$ cat src/rtl/robot_pkg.sv
// Shared definitions for the robot link: move codes, motor drive levels,
// remote controller state encoding and the button-to-move encoder.
package robot_pkg;

    localparam logic [2:0] MOVE_STOP  = 3'b000;
    localparam logic [2:0] MOVE_FWD   = 3'b111;
    localparam logic [2:0] MOVE_LEFT  = 3'b101;
    localparam logic [2:0] MOVE_RIGHT = 3'b110;
    localparam logic [2:0] MOVE_BACK  = 3'b011;

    localparam logic MOTOR_OFF = 1'b0;
    localparam logic MOTOR_ON  = 1'b1;

    localparam int NUM_BTN   = 5;
    localparam int BTN_PWR   = 0;
    localparam int BTN_FWD   = 1;
    localparam int BTN_BACK  = 2;
    localparam int BTN_LEFT  = 3;
    localparam int BTN_RIGHT = 4;

    typedef enum logic [2:0] {
        ST_OFF,
        ST_WAIT_ON,
        ST_READY,
        ST_BLOCKED,
        ST_WAIT_OFF,
        ST_FAULT
    } rc_state_t;

    // Exactly one direction button selects its code; none or a chord means stop.
    function automatic logic [2:0] encode_move(input logic fwd, input logic back,
                                               input logic left, input logic right);
        logic [2:0] code;
        case ({fwd, back, left, right})
            4'b1000: code = MOVE_FWD;
            4'b0100: code = MOVE_BACK;
            4'b0010: code = MOVE_LEFT;
            4'b0001: code = MOVE_RIGHT;
            default: code = MOVE_STOP;
        endcase
        return code;
    endfunction

endpackage

$ cat src/rtl/remote_debounce.sv
// One button input: 2-FF synchronizer followed by a stability counter that
// only moves the debounced level after DEBOUNCE_CYCLES matching samples.
module remote_debounce
    import robot_pkg::*;
#(
    parameter int DEBOUNCE_CYCLES = 16
) (
    input  logic clk_i,
    input  logic rstn_i,
    input  logic raw_i,
    output logic level_o
);

    localparam int CW = $clog2(DEBOUNCE_CYCLES + 1);

    logic          sync1;
    logic          sync2;
    logic [CW-1:0] cnt;

    always_ff @(posedge clk_i) begin
        if (!rstn_i) begin
            sync1   <= 1'b0;
            sync2   <= 1'b0;
            cnt     <= '0;
            level_o <= 1'b0;
        end else begin
            sync1 <= raw_i;
            sync2 <= sync1;
            // Any sample equal to the current level restarts the run.
            if (sync2 == level_o) begin
                cnt <= '0;
            end else if (cnt == CW'(DEBOUNCE_CYCLES - 1)) begin
                level_o <= sync2;
                cnt     <= '0;
            end else begin
                cnt <= cnt + CW'(1);
            end
        end
    end

endmodule

$ cat src/rtl/remote_ctrl.sv
// Operator-side robot controller: debounced buttons, motor power handshake,
// obstacle blocking of forward motion and pult indicator LEDs.
module remote_ctrl
    import robot_pkg::*;
#(
    parameter int DEBOUNCE_CYCLES = 16,
    parameter int ACK_TIMEOUT     = 64,
    parameter int BLOCK_HOLD      = 32,
    parameter int BLINK_HALF      = 8
) (
    input  logic       clk_i,
    input  logic       rstn_i,
    input  logic       btn_pwr_i,
    input  logic       btn_fwd_i,
    input  logic       btn_back_i,
    input  logic       btn_left_i,
    input  logic       btn_right_i,
    input  logic       motor_status_i,
    input  logic       tracker_status_i,
    output logic       motor_on_o,
    output logic [2:0] move_o,
    output logic       led_pwr_o,
    output logic       led_obstacle_o,
    output logic       led_fault_o
);

    localparam int TW = $clog2(ACK_TIMEOUT + 1);
    localparam int HW = $clog2(BLOCK_HOLD + 1);
    localparam int BW = $clog2(BLINK_HALF + 1);

    logic [NUM_BTN-1:0] btn_raw;
    logic [NUM_BTN-1:0] btn_db;

    assign btn_raw[BTN_PWR]   = btn_pwr_i;
    assign btn_raw[BTN_FWD]   = btn_fwd_i;
    assign btn_raw[BTN_BACK]  = btn_back_i;
    assign btn_raw[BTN_LEFT]  = btn_left_i;
    assign btn_raw[BTN_RIGHT] = btn_right_i;

    for (genvar i = 0; i < NUM_BTN; i++) begin : g_db
        remote_debounce #(.DEBOUNCE_CYCLES(DEBOUNCE_CYCLES)) u_db (
            .clk_i  (clk_i),
            .rstn_i (rstn_i),
            .raw_i  (btn_raw[i]),
            .level_o(btn_db[i])
        );
    end

    rc_state_t     state, state_nxt;
    logic          pwr_q;
    logic          pwr_evt;
    logic [2:0]    cmd;
    logic [TW-1:0] tmo_cnt;
    logic [HW-1:0] hold_cnt;
    logic [BW-1:0] blink_cnt;
    logic          tmo_done;
    logic          hold_done;
    logic          enter_wait;
    logic          enter_blocked;

    assign pwr_evt   = btn_db[BTN_PWR] & ~pwr_q;
    assign cmd       = encode_move(btn_db[BTN_FWD], btn_db[BTN_BACK],
                                   btn_db[BTN_LEFT], btn_db[BTN_RIGHT]);
    assign tmo_done  = (tmo_cnt == TW'(ACK_TIMEOUT - 1));
    assign hold_done = !tracker_status_i && (hold_cnt == HW'(BLOCK_HOLD - 1));

    assign enter_wait    = (state_nxt != state) &&
                           (state_nxt == ST_WAIT_ON || state_nxt == ST_WAIT_OFF);
    assign enter_blocked = (state_nxt == ST_BLOCKED) && (state != ST_BLOCKED);

    always_comb begin
        state_nxt = state;
        case (state)
            ST_OFF:      if (pwr_evt) state_nxt = ST_WAIT_ON;
            ST_WAIT_ON: begin
                if (pwr_evt)             state_nxt = ST_WAIT_OFF;
                else if (motor_status_i) state_nxt = ST_READY;
                else if (tmo_done)       state_nxt = ST_FAULT;
            end
            ST_READY: begin
                if (pwr_evt)               state_nxt = ST_WAIT_OFF;
                else if (!motor_status_i)  state_nxt = ST_FAULT;
                else if (tracker_status_i) state_nxt = ST_BLOCKED;
            end
            ST_BLOCKED: begin
                if (pwr_evt)              state_nxt = ST_WAIT_OFF;
                else if (!motor_status_i) state_nxt = ST_FAULT;
                else if (hold_done)       state_nxt = ST_READY;
            end
            ST_WAIT_OFF: begin
                if (!motor_status_i) state_nxt = ST_OFF;
                else if (tmo_done)   state_nxt = ST_FAULT;
            end
            ST_FAULT:    if (pwr_evt) state_nxt = ST_WAIT_ON;
            default:     state_nxt = ST_OFF;
        endcase
    end

    // Outputs are registered from the next state so they change with the transition.
    always_ff @(posedge clk_i) begin
        if (!rstn_i) begin
            state          <= ST_OFF;
            pwr_q          <= 1'b0;
            tmo_cnt        <= '0;
            hold_cnt       <= '0;
            blink_cnt      <= '0;
            motor_on_o     <= MOTOR_OFF;
            move_o         <= MOVE_STOP;
            led_pwr_o      <= 1'b0;
            led_obstacle_o <= 1'b0;
            led_fault_o    <= 1'b0;
        end else begin
            state <= state_nxt;
            pwr_q <= btn_db[BTN_PWR];

            if (enter_wait)
                tmo_cnt <= '0;
            else if (tmo_cnt != TW'(ACK_TIMEOUT))
                tmo_cnt <= tmo_cnt + TW'(1);

            if (enter_blocked)
                hold_cnt <= '0;
            else if (state == ST_BLOCKED)
                hold_cnt <= tracker_status_i ? '0 : hold_cnt + HW'(1);

            if (enter_blocked) begin
                blink_cnt      <= '0;
                led_obstacle_o <= 1'b1;
            end else if (state_nxt == ST_BLOCKED) begin
                if (blink_cnt == BW'(BLINK_HALF - 1)) begin
                    blink_cnt      <= '0;
                    led_obstacle_o <= ~led_obstacle_o;
                end else begin
                    blink_cnt <= blink_cnt + BW'(1);
                end
            end else begin
                led_obstacle_o <= 1'b0;
            end

            motor_on_o <= (state_nxt == ST_WAIT_ON || state_nxt == ST_READY ||
                           state_nxt == ST_BLOCKED) ? MOTOR_ON : MOTOR_OFF;
            led_pwr_o   <= (state_nxt == ST_READY || state_nxt == ST_BLOCKED);
            led_fault_o <= (state_nxt == ST_FAULT);

            if (state_nxt == ST_READY)
                move_o <= cmd;
            else if (state_nxt == ST_BLOCKED)
                move_o <= (cmd == MOVE_FWD) ? MOVE_STOP : cmd;
            else
                move_o <= MOVE_STOP;
        end
    end

endmodule
$ cat config.mk
export PLATFORM = asap7
export DESIGN_NAME = remote_ctrl
export DESIGN_NICKNAME = d
export VERILOG_FILES = /design/src/rtl/robot_pkg.sv /design/src/rtl/remote_debounce.sv /design/src/rtl/remote_ctrl.sv
export SDC_FILE = /design/constraint.sdc
export NUM_CORES = 1
export LEC_CHECK = 0
export BUFFER_PORTS_ARGS = -buffer_cell BUFx2_ASAP7_75t_R
export CAP_MARGIN = 25
export CORE_ASPECT_RATIO = 1.2
export CORE_MARGIN = 1
export CORE_UTILIZATION = 41
export CORNER = WC
export CTS_BUF_LIST = BUFx8_ASAP7_75t_R
export DETAILED_ROUTE_END_ITERATION = 10
export GPL_ROUTABILITY_DRIVEN = 0
export PLACE_DENSITY = 0.66
export SYNTH_ARGS = -nofsm -noshare
export SYNTH_HDL_FRONTEND = slang
export SYNTH_SLANG_ARGS = --single-unit
$ cat constraint.sdc
# times in ps, capacitances in fF
create_clock -name clk_i -period 520 [get_ports clk_i]
set_input_delay 26 -clock clk_i [delete_from_list [all_inputs] [get_ports clk_i]]
set_output_delay 26 -clock clk_i [all_outputs]
set_load 1 [all_outputs]
[Word level (Yosys, flattened, before mapping)]
Index checks and enable logic that the tools add are counted.
Word-level totals
  register bits: 68
  latch bits: 0
  bits in writable memories: 0
  memory bits (read-only): 0
  output and inout bits: 7
  word-level logic and storage cells: 123
  memories: 0
Operators by class
  add/sub/neg operators: 8
  multipliers: 0
  divide/modulo/power cells: 0
  magnitude comparators: 0
  eq/ne operators: 32
  shifts and indexed selects: 0
  mux-type cells: 22
  bitwise gates (word level): 9
  reduce and logical (&&, ||, !) cells: 22
Operator list (number)
  2-to-1 mux 3 bit: 14
  adder 5 x 1 -> 5 bit (second input constant): 5
  == test 5 x 4 -> 1 bit (second input constant): 5
  == test 3 bit (second input constant): 5
  one-hot mux 3 bit (5 select lines): 1
  OR reduction 3 bit: 5
  == test 3 x 2 -> 1 bit (second input constant): 4
  one-hot mux 3 bit (4 select lines): 1
  AND reduction 2 bit: 5
  == test 4 x 3 -> 1 bit (second input constant): 2
  inverter 1 bit: 8
  adder 7 x 1 -> 7 bit (second input constant): 1
  == test 7 x 6 -> 1 bit (second input constant): 1
  != test 7 bit (second input constant): 1
  adder 6 x 1 -> 6 bit (second input constant): 1
  == test 3 x 1 -> 1 bit (second input constant): 2
  == test 6 x 5 -> 1 bit (second input constant): 1
  2-to-1 mux 6 bit: 1
  != test 3 x 2 -> 1 bit (second input constant): 2
  OR reduction 2 bit: 3
  == test 1 bit: 5
  adder 4 x 1 -> 4 bit (second input constant): 1
  == test 4 x 1 -> 1 bit (second input constant): 1
  == test 4 x 2 -> 1 bit (second input constant): 1
  9 further kinds: 17

[Depth between registers and ports, before layout]
Gate-level depths: netlist of run 1.
  depth in word-level cells: 10
  mapped depth: 9
  gate-level depth less buffers: 7

[Cells and area by module]
Synthesis of run 1 repeated with hierarchy kept, for this count alone.
Unflattened totals
  cells, all modules: 309
  area total of the unflattened synthesis: 43.215 um^2
Modules (own cells, without submodules)
  remote_debounce: instances 5, cells each 29, area an instance 4.345 um^2
  remote_ctrl: instances 1, cells each 164, area an instance 21.491 um^2

[Worst setup path before layout of run 1]
No wires, ideal clock.
  kind: reg2reg
  from: register hold_cnt[1]
  to: register blink_cnt[3]
  library setup time: 26.9 ps
  data arrival time: 522.9 ps
  setup slack: -29.8 ps
  stages on the path, launching flop included: 9
  path buffers: 1
  period minus slack after synthesis: 549.8 ps
  cells stage by stage: DFFHQNx1 -> OR4x1 -> OR5x1 -> AO33x2 -> OR3x2 -> NAND2x2 -> OA21x2 -> OA211x2 -> BUFx6f
Between the ends
  cells in the longest elaborated chain, start to end: 9
Ends and longest elaborated chain
  start, declared: RTL line remote_ctrl.sv:54  | logic [HW-1:0] hold_cnt;
  start signal, assigned: RTL line remote_ctrl.sv:124  | hold_cnt <= tracker_status_i ? '0 : hold_cnt + HW'(1);
  == test 6 x 5 -> 1 bit (*): RTL line remote_ctrl.sv:65  | assign hold_done = !tracker_status_i && (hold_cnt == HW'(BLOCK_HOLD - 1));
  logical AND 1 bit (*): RTL line remote_ctrl.sv:65
  2-to-1 mux 3 bit (*): RTL line remote_ctrl.sv:88  | else if (hold_done) state_nxt = ST_READY;
  2-to-1 mux 3 bit (*): RTL line remote_ctrl.sv:87  | else if (!motor_status_i) state_nxt = ST_FAULT;
  2-to-1 mux 3 bit (*): RTL line remote_ctrl.sv:86  | if (pwr_evt) state_nxt = ST_WAIT_OFF;
  one-hot mux 3 bit (5 select lines) (*): RTL line remote_ctrl.sv:73  | case (state)
  == test 3 x 2 -> 1 bit (*): RTL line remote_ctrl.sv:69, remote_ctrl.sv:129
  logical AND 1 bit: RTL line remote_ctrl.sv:69  | assign enter_blocked = (state_nxt == ST_BLOCKED) && (state != ST_BLOCKED);
  OR reduction 2 bit (no source line)
  end signal, assigned: RTL line remote_ctrl.sv:134  | blink_cnt <= blink_cnt + BW'(1);
  end, declared: RTL line remote_ctrl.sv:55  | logic [BW-1:0] blink_cnt;
Every way passes the cells marked *; elsewhere a longest branch is shown, timed or not.
A chain may end at the register's enable or synchronous reset.

[Worst setup path after layout of run 1]
  from: register hold_cnt[3]
  to: register blink_cnt[3]
Same word-level chain as after synthesis.

==> results.md, run 1 <==
- Startpoint Class: flop
- Fmax: 1990 MHz
- Initial Util: 41.9%
- Slew @ Worst Pin: 114 ps
- WS Path Type: flop to flop
- Final wirelength: 620 um
- Largest net degree at the start of global routing: 21
- Setup ws final: 18.7 ps
- Fin. Hold Viols: 0
- Synthesized area: around 43 um^2
- Util after Layout: 47.6%
- Clock root cell: BUFx8
- Vias in the first global route: 2606
- I/O pins: 16
- Setup crit start: hold_cnt[3]
- Hold Crit Class: input pin to flop
- Post-Syn Instances: 320
- Ys flop type: DFFHQNx1
- N_diodes: 0
- Vias: approximately 2700
- Syn Area/Cell: ~0.13 um^2
- Max Cap Viol: 0
- Cts bufs inserted: 9
- R2R Setup Slk: 19 ps
- DP HPWL: 450 um
- Area grow syn2layout: 13.6%
- Port Buf Inserts: 15
- Rows: 41
- Filler cells: 499
- Setup fix buffers added after clock tree synthesis: 0
- Routed length per placed instance: 1.43 um
- Clock sink count: 67
- Footprint of the multi-input gates: 20.6 um^2
- Die footprint: ~150 um^2
- Fraction of layout cells with a size suffix above 1: a little under two fifths
- Pwr dens: 4850 nW/um^2
- Drt initial violations: between 40 and 50
- Total congestion overflow: 0
- Minimum clock period: roughly 500 ps
- Tot GR Track Use: 5.38%
- Hold_sp: btn_fwd_i
- Die Wd: between 10 and 15 um
- Most frequent cells in the layout: DFFHQNx1, AND3x1, BUFx2
- Global-route wire length before repair: 1.05 mm
- Nets: 356
- Final period util: 96.4%
- Die height: 13.2 um
- Relative slew slack: 64.3%
- Synth unique cells: 28
- TritonCTS clock tree: done
- P_leak: 640 nW
- Final ANT Viol Nets: 0
- Peak VDD IR: around 1.5 mV
- Unrepaired setup endpoints after global routing: false
- Register area share after synthesis: between 40% and 50%
- Synthesized flop and latch total: 67
- Ys async rst share: 0%
- Worst skew pair latency: 76 ps
- Peak fanout along the critical path: 10
- Status: complete, no violations
- Req. time, crit path: 576 ps
- Clk slew on worst S/H paths: between 20 and 25 ps
- Drt via density: 6.15
- Yosys warnings: 1
- Dpl ws: roughly 16 ps
- Clock skew: 4.29 ps
- Core area: 103 um^2
- Setup crit end kind: flop
- Final slew viol count: 0
- H-Tree Level Count: 3
- Reg area: 19.5 um^2
- DRC violation count after routing: 0
- WP data arrival: 557 ps
- Critical R2R Launch: hold_cnt[3]
- Clock buffer depth: 2
- Final setup vio count: 0
- Commonest non-fill, non-tap cell in the layout: DFFHQNx1
- Net count after synthesis: 329
- Drt pass-1 iters: 3
## metrics by stage
step	hold WS, ps	power [mW]	area, um^2	setup TNS (ps)	std cells
after detailed placement	61.6	0.135	46.1	0	413
after floorplan	35.6	0.133	43.1	-79.7	320
final	4.36	0.238	49.0	0	434
after global routing	0.996	0.244	49.0	0	434
after global placement	61.3	0.135	46.1	0	413
after CTS	3.15	0.239	49.0	0	434
## final timing paths
check,depth (start not counted),to
setup reg to reg,7,blink_cnt[3]
hold / removal,3,g_db[1].u_db.sync1
setup / recovery,7,blink_cnt[3]
hold reg to reg,1,g_db[2].u_db.sync2
## report_power, final
group	switching [mW]	internal [mW]
Sequential	0.00101	0.122
Clock	0.0493	0.0564
Combinational	0.00406	0.00443
## logic make-up (layout without fill, tap and decap cells)
group / count (synthesis) / in the layout / share of synthesized area, %
simple gates: 141 / 141 / 29.3
buf+inv: 49 / 81 / 6.86
compound gates: 45 / 45 / 11.8
flops: 67 / 67 / 45.3
xor+xnor: 18 / 18 / 6.69
## critical path, stage by stage (launching register included)
cell and delay, ps:
DFFHQNx1 80, OR4x1 66, OR5x1 72, AO33x2 66, OR3x2 70, NAND2x2 28, OA21x2 54, OA211x2 46
## Yosys cell counts (9+ instances only)
cell | count | share of area, %
OA21x2 | 12 | 2.8
AND3x1 | 46 | 9.3
OR3x1 | 14 | 2.8
AND2x2 | 23 | 4.7
XOR2x2 | 15 | 5.6
BUFx2 | 14 | 2.4
OR2x2 | 9 | 1.8
NAND2x1 | 18 | 3.7
OA211x2 | 13 | 3.5
NOR2x1 | 18 | 3.7
INVx1 | 29 | 2.9
DFFHQNx1 | 67 | 45
## flip-flops by register name, indices dropped and copies added, names as in the netlist
signal and cells:
blink_cnt 4, g_db.u_db.cnt 25, g_db.u_db.level_o 5, g_db.u_db.sync1 5
g_db.u_db.sync2 5, hold_cnt 6, led_fault_o 1, led_obstacle_o 1
motor_on_o 1, move_o 3, pwr_q 1, state 3
tmo_cnt 7
## what timing repair did
| action | CTS | global route |
|---|---|---|
| resized for setup | 0 | 0 |
| endpoints found under the hold margin | 5 | 0 |
| hold buffers | 5 | 0 |
## layout make-up
| cell class | instances | share of cell area, % |
|---|---|---|
| inverters | 30 | 2.71 |
| flip-flops and latches | 67 | 39.9 |
| repair buffers | 35 | 5.21 |
| well taps | 82 | 4.88 |
| multi-input cells | 204 | 42.1 |
| clock inverters | 6 | 1.61 |
| clock buffers | 10 | 3.57 |
## routing by layer
| layer | wire length [um] | GRT usage [%] |
|---|---|---|
| M2 | 257 | 11.2 |
| M3 | 307 | 10.7 |
| M4 | 36 | 2.09 |
| M5 | 19 | 2.44 |
| M6 | 0 | 0 |
| M7 | 0 | 0 |
(Power assumes the default switching activity.)
==> run 2: changes to the inputs <==
PLACE_DENSITY = 0.64   (was 0.66)
clock period = 570 ps   (was 520 ps; I/O delays follow)
==> run 2 against run 1 <==
Via count is 0.94% lower. Largest power group unchanged. Fmax is 6.1% lower. Non-clock buffer count is 7 lower. Global-route usage hardly changed. Flip-flop and latch count stayed put. Register-to-register slack better by 17 ps. Largest cell class unchanged. Count of clock-buffer cells in the layout stayed put. Clock power is 16% lower. Total power is 12% lower. Die area stayed put. Sequential power is 9% lower.
==> results.md, run 2 (same netlist as run 1, synthesis figures left out) <==
- Status: complete, no violations
- DP HPWL: 447 um (-0.64%)
- Vias in the first global route: 2550 (-2.1%)
- Worst path cell trace: OR4x1 -> OR5x1 -> AO33x2 -> OR3x2 -> NAND2x2 -> OA21x2 -> OA211x2
- R2r worst-path depth: 7 (unchanged)
- Buf/Inv on CP: 0 (unchanged)
- Max Cap Viol: 0 (unchanged)
- I/O pins: 16 (unchanged)
- Nets: 349 (-2.0%)
- Setup ws final: 36.1 ps (+17.5 ps)
- Clock root cell: BUFx8
- Rows: 41 (unchanged)
- Fin. Hold Viols: 0 (unchanged)
- Final setup TNS: 0 ps (unchanged)
- Critical R2R Launch: hold_cnt[2]
- Clock buffer depth: 2 (unchanged)
- Drt pass-1 iters: 3 (unchanged)
- DRC violation count after routing: 0 (unchanged)
- Drt via density: 6.20 (+0.92%)
- P_leak: 626 nW (-2.3%)
- Dpl ws: 30.2 ps (+14.5 ps)
- Initial Util: 41.9% (unchanged)
- WP data arrival: 588 ps (+31 ps)
- Drt initial violations: 56 (+19%)
- Clock skew: 3.98 ps (-0.317 ps)
- Global-route wire length before repair: 1.05 mm (unchanged)
- Footprint of the multi-input gates: 20.6 um^2 (unchanged)
- Total Power: 0.209 mW (-12%)
- Hold Crit Class: input pin to flop
- Hold_sp: btn_back_i
- GR Util M3: 10.7% (-0.020 points)
- Setup crit end kind: flop
- Routed length per placed instance: 1.46 um (+2.2%)
- Clock sink count: 67 (unchanged)
- Cell depth of the worst setup path: 7 (unchanged)
- Final wirelength: 622 um (+0.32%)
- Port Buf Inserts: 15 (unchanged)
- N_diodes: 0 (unchanged)
- Biggest regs: g_db.u_db.cnt (25), tmo_cnt (7), hold_cnt (6)
- Setup crit start: hold_cnt[2]
- Worst skew pair latency: 74 ps (about the same)
- Unrepaired setup endpoints after global routing: false
- Reg with most FFs: g_db.u_db.cnt
- Final period util: 93.7% (-2.8 points)
- Vias: 2643 (-0.94%)
- Crit-path slowest cell: DFFHQNx1
- WS Path Type: flop to flop
- M4 usage: 2.09% (unchanged)
- Post-cts resize count: 0 (unchanged)
- Slew @ Worst Pin: 179 ps (+64.6 ps)
- Die height: 13.2 um (unchanged)
- Post-Layout Cell Count: 426 (-1.8%)
- Minimum clock period: 534 ps (+32.5 ps)
- Most used routing layer: M2
- Filler cells: 542 (+8.6%)
- TritonCTS clock tree: done
- Total congestion overflow: 0 (unchanged)
- Final setup vio count: 0 (unchanged)
- Cts bufs inserted: 9 (unchanged)
- Setup fix buffers added after clock tree synthesis: 0 (unchanged)
- Die footprint: 150 um^2 (unchanged)
- Fraction of layout cells with a size suffix above 1: 35.5% (-1.8 points)
- Area grow syn2layout: 11.4%
- Relative slew slack: 44.1% (-20 points)
- Util after Layout: 46.7% (-0.91 points)
- Largest net degree at the start of global routing: 38 (+81%)
- Pwr dens: 4350 nW/um^2 (-10%)
- Number of flip-flops in the largest register: 25 (unchanged)
- Most frequent cells in the layout: DFFHQNx1, AND3x1, INVx1
- Clk slew on worst S/H paths: 22 ps (-2 ps)
- Req. time, crit path: 625 ps (+49 ps)
- Final ANT Viol Nets: 0 (unchanged)
- Core area: 103 um^2 (unchanged)
- Startpoint Class: flop
- H-Tree Level Count: 3 (unchanged)
- Peak VDD IR: 1.27 mV (-16%)
- Peak fanout along the critical path: 10 (unchanged)
- Hold path cells: 3 (unchanged)
- Commonest non-fill, non-tap cell in the layout: DFFHQNx1
- Placed cell count: 406 (-1.7%)
- Die Wd: 11.4 um (unchanged)
- Critical path's top delay family: simple AND/OR/NAND/NOR gates
- Tot GR Track Use: 5.41% (+0.030 points)
- Critical path's largest stage delay: 87 ps (+7 ps)
- Fmax: 1870 MHz (-6.1%)
- Reg area: 19.5 um^2 (unchanged)
- M2 global-route usage: 11.4% (+0.28 points)
- Final slew viol count: 0 (unchanged)
run 2: cell count changes in the layout (fill, tap and decap cells not counted), sizes merged:
| cell | delta |
|---|---|
| BUF | -7 |
| CKINVDC | -1 |
run 2: layer usage:
layer  routed length, um  vias up
M1                     -     1114
M2                   256     1420
M3                   312       89
M4                    33       20
M5                    20        0
M6                     0        0
M7                     0        -
run 2: worst paths after layout:
kind,endpoint,slack (ps)
max,blink_cnt[2],36
min,g_db[2].u_db.sync1,10
max reg2reg,blink_cnt[2],36
min reg2reg,g_db[2].u_db.sync2,71
run 2: stage by stage:
stage	hold slack, ps	instance area (um^2)
3_5_place_dp	64.1	45.6
6_report	9.89	48.0
2_1_floorplan	38.1	43.1
5_1_grt	5.49	48.0
4_1_cts	7.74	48.0
3_3_place_gp	63.8	45.6
run 2: final cells by class:
class | instances | area share, %
repair buffers | 28 | 4.25
inverters | 30 | 2.76
clock buffers | 10 | 3.64
clock inverters | 5 | 0.759
well taps | 82 | 4.98
flip-flops and latches | 67 | 40.7
multi-input cells | 204 | 42.9
run 2: worst register-to-register path: cells and delay by family, from the launching register on:
kind / cells / stage delay, ps
AND/OR/NAND/NOR: 4 / 257
AO/OA/AOI/OAI: 3 / 170
flip-flops: 1 / 87
run 2: repair_timing:
action | CTS | global route
hold endpoints to repair | 5 | 0
hold buffers | 5 | 0
endpoints found under the setup margin | 0 | 0
run 2: power breakdown:
group / switching [mW] / internal (mW)
Clock: 0.0395 / 0.0491
Sequential: 0.00102 / 0.111
Combinational: 0.00358 / 0.00391
Total: 0.0441 / 0.164
==> run 3: changes to the inputs <==
ABC_AREA = 1   (was not set)
ABC_CLOCK_PERIOD_IN_PS = 570   (was not set)
==> run 3 against run 2 <==
Combinational power is 8.2% higher. Final cell count rose by 20%. Non-clock buffer count is 2 lower. Setup slack worse by 3.3 ps. Core utilization is 0.26 points lower. Sequential power hardly changed. Critical path type unchanged. Largest cell class unchanged.
==> results.md, run 3 <==
- Synthesized area: 49.8 um^2 (+15%)
- Cts bufs inserted: 9 (unchanged)
- Drt via density: 5.54 (-11%)
- Peak VDD IR: 1.66 mV (+31%)
- Peak fanout along the critical path: 9 (-1)
- Clock root cell: BUFx8
- Total Power: 0.213 mW (+1.7%)
- Worst path cell trace: INVx4 -> NOR2x2 -> NAND2x2 -> NOR2x1 -> OAI21x1 -> AND2x4 -> INVx4 -> NAND2x2 -> INVx3 -> AO21x2 -> NOR2x2
- Syn Area/Cell: 0.125 um^2 (-6.9%)
- DP Area: 52.4 um^2 (+15%)
- Tot GR Track Use: 5.19% (-0.22 points)
- Area contributors post-synth: DFFHQNx1, NOR2x1, NAND2x1
- Post-synthesis cell type with the largest combined area: DFFHQNx1
- Simple-Gate Fraction of Synth Area: 32.8% (+3.4 points)
- Clk slew on worst S/H paths: 24 ps (+2 ps)
- Largest net degree at the start of global routing: 19 (-50%)
- Port Buf Inserts: 15 (unchanged)
- Fraction of layout cells with a size suffix above 1: 30.4% (-5.0 points)
- Hold Crit Class: input pin to flop
- Final wirelength: 663 um (+6.6%)
- Die height: 14.1 um (+6.3%)
- DRC violation count after routing: 0 (unchanged)
- Final slew viol count: 0 (unchanged)
- Most frequent cells after synthesis: DFFHQNx1, INVx1, NOR2x1
- Initial Util: 42.0% (about the same)
- Drt initial violations: 31 (-45%)
- Yosys warnings: 1 (unchanged)
- Routed length per placed instance: 1.29 um (-11%)
- Final setup TNS: 0 ps (unchanged)
- Drt pass-1 iters: 3 (unchanged)
- Synth unique cells: 33 (+18%)
- Critical path's top delay family: simple AND/OR/NAND/NOR gates
- Setup crit end kind: flop
- Clock buffer depth: 2 (unchanged)
- Req. time, crit path: 622 ps (-2 ps)
- Setup fix buffers added after clock tree synthesis: 0 (unchanged)
- Post-synthesis compound-gate area fraction: 14.6% (+2.8 points)
- Final period util: 94.2% (+0.59 points)
- Fin. Hold Viols: 0 (unchanged)
- M2 Wirelength: 284 um (+11%)
- Area share of xor/xnor cells in the synthesized design: 3.22% (-3.5 points)
- Global-route wire length before repair: 1.15 mm (+9.9%)
- Minimum clock period: 537 ps (+3.34 ps)
- Register area share after synthesis: 39.2% (-6.1 points)
- Core area: 119 um^2 (+15%)
- TritonCTS clock tree: done
- Number of flip-flops in the largest register: 25 (unchanged)
- DP HPWL: 526 um (+17%)
- Wire length on M4: 21 um (-36%)
- Biggest regs: g_db.u_db.cnt (25), tmo_cnt (7), hold_cnt (6)
- Total congestion overflow: 0 (unchanged)
- Die footprint: 170 um^2 (+13%)
- Most common cell in the netlist: DFFHQNx1
- Status: complete, no violations
- Yosys top cell area share: 39.2% (-6.1 points)
- Adder-Cell Fraction of Synth Area: 0% (unchanged)
- I/O pins: 16 (unchanged)
- Startpoint Class: flop
- Main combinational cell family by area after synthesis: simple AND/OR/NAND/NOR gates
- Vias in the first global route: 2794 (+9.6%)
- Net count after synthesis: 406 (+23%)
- Die Wd: 12.1 um (+6.2%)
- Fmax: 1860 MHz (-0.62%)
- Ys flop type: DFFHQNx1
- Post-route cell area: 55.1 um^2 (+15%)
- WL M3: 333 um (+6.7%)
- Final setup vio count: 0 (unchanged)
- Clock sink count: 67 (unchanged)
- Final ANT Viol Nets: 0 (unchanged)
- Most frequent cells in the layout: DFFHQNx1, INVx1, NOR2x1
- H-Tree Level Count: 3 (unchanged)
- Unrepaired setup endpoints after global routing: false
- Reg with most FFs: g_db.u_db.cnt
- Area grow syn2layout: 10.7%
- Crit-path slowest cell: DFFHQNx1
- Clock skew: 4.15 ps (+0.170 ps)
- N_diodes: 0 (unchanged)
- Critical path's largest stage delay: 134 ps (+47 ps)
- Synthesized flop and latch total: 67 (unchanged)
- P_leak: 722 nW (+15%)
- Commonest non-fill, non-tap cell in the layout: DFFHQNx1
- Worst skew pair latency: 75 ps (about the same)
- Rows: 44 (+7.3%)
- Buf/Inv on CP: 3 (+3)
- Post-Syn Instances: 397 (+24%)
- WP data arrival: 589 ps (about the same)
- Max Cap Viol: 0 (unchanged)
- Vias: 2836 (+7.3%)
- WS Path Type: flop to flop
- Slew @ Worst Pin: 170 ps (-8.99 ps)
- Pwr dens: 3850 nW/um^2 (-11%)
- Relative slew slack: 46.9% (+2.8 points)
- Nets: 428 (+23%)
- Ys async rst share: 0% (unchanged)
## run 3: repair_timing
item / in CTS / in global routing
setup endpoints to repair: 0 / 0
hold buffers: 5 / 0
gates resized for setup: 0 / 0
endpoints found under the hold margin: 5 / 0
## run 3: power breakdown
part	switching [mW]	internal [mW]
Combinational	0.00447	0.00357
Clock	0.0445	0.0471
Sequential	0.00114	0.111
Total	0.0501	0.162
## run 3: worst paths after layout
kind                           start                 end  slack (ps)  cells after the start
setup / recovery            state[2]         hold_cnt[2]          33                     11
hold / removal            btn_back_i  g_db[2].u_db.sync1           8                      3
setup reg to reg            state[2]         hold_cnt[2]          33                     11
hold reg to reg   g_db[3].u_db.sync1  g_db[3].u_db.sync2          69                      1
## run 3: worst register-to-register path: stages (launching register included)
cell	delay, ps
DFFHQNx1	134
INVx4	47
NOR2x2	33
NAND2x2	31
NOR2x1	28
OAI21x1	22
AND2x4	41
INVx4	16
NAND2x2	36
INVx3	18
AO21x2	84
NOR2x2	25
## run 3: area by class of cell
type / instances / area (um^2)
Clock inverter: 7 / 0.831
Timing Repair Buffer: 26 / 1.91
Inverter: 72 / 3.51
Multi-Input combinational cell: 243 / 25.2
Tap cell: 88 / 2.57
Sequential cell: 67 / 19.5
Clock buffer: 9 / 1.57
Fill cell: 640 / 63.5
## run 3: stage by stage
step / utilization, % / setup WS [ps] / instances / hold slack, ps
after detailed placement: 44.1 / 30.3 / 491 / 64.2
after global placement: 44.1 / 37.8 / 491 / 64.0
after CTS: 46.5 / 31.1 / 512 / 5.38
final: 46.5 / 32.8 / 512 / 7.76
after global routing: 46.5 / 8.00 / 512 / 4.29
after floorplan: - / 85.8 / 397 / 38.1
## run 3: kinds of logic after synthesis
kind of cell | count (synthesis)
XOR/XNOR | 10
flip-flops | 67
buffers and inverters | 87
AND/OR/NAND/NOR | 164
AO/OA/AOI/OAI | 69
## run 3: metal layers
metal | vias to the layer above | part of all wire, % | GRT usage, %
M1 | 1274 | - | -
M2 | 1484 | 43 | 10.5
M3 | 61 | 50 | 10.9
M4 | 17 | 3.2 | 1.23
M5 | 0 | 3.5 | 2.62
M6 | 0 | 0 | 0
M7 | - | 0 | 0
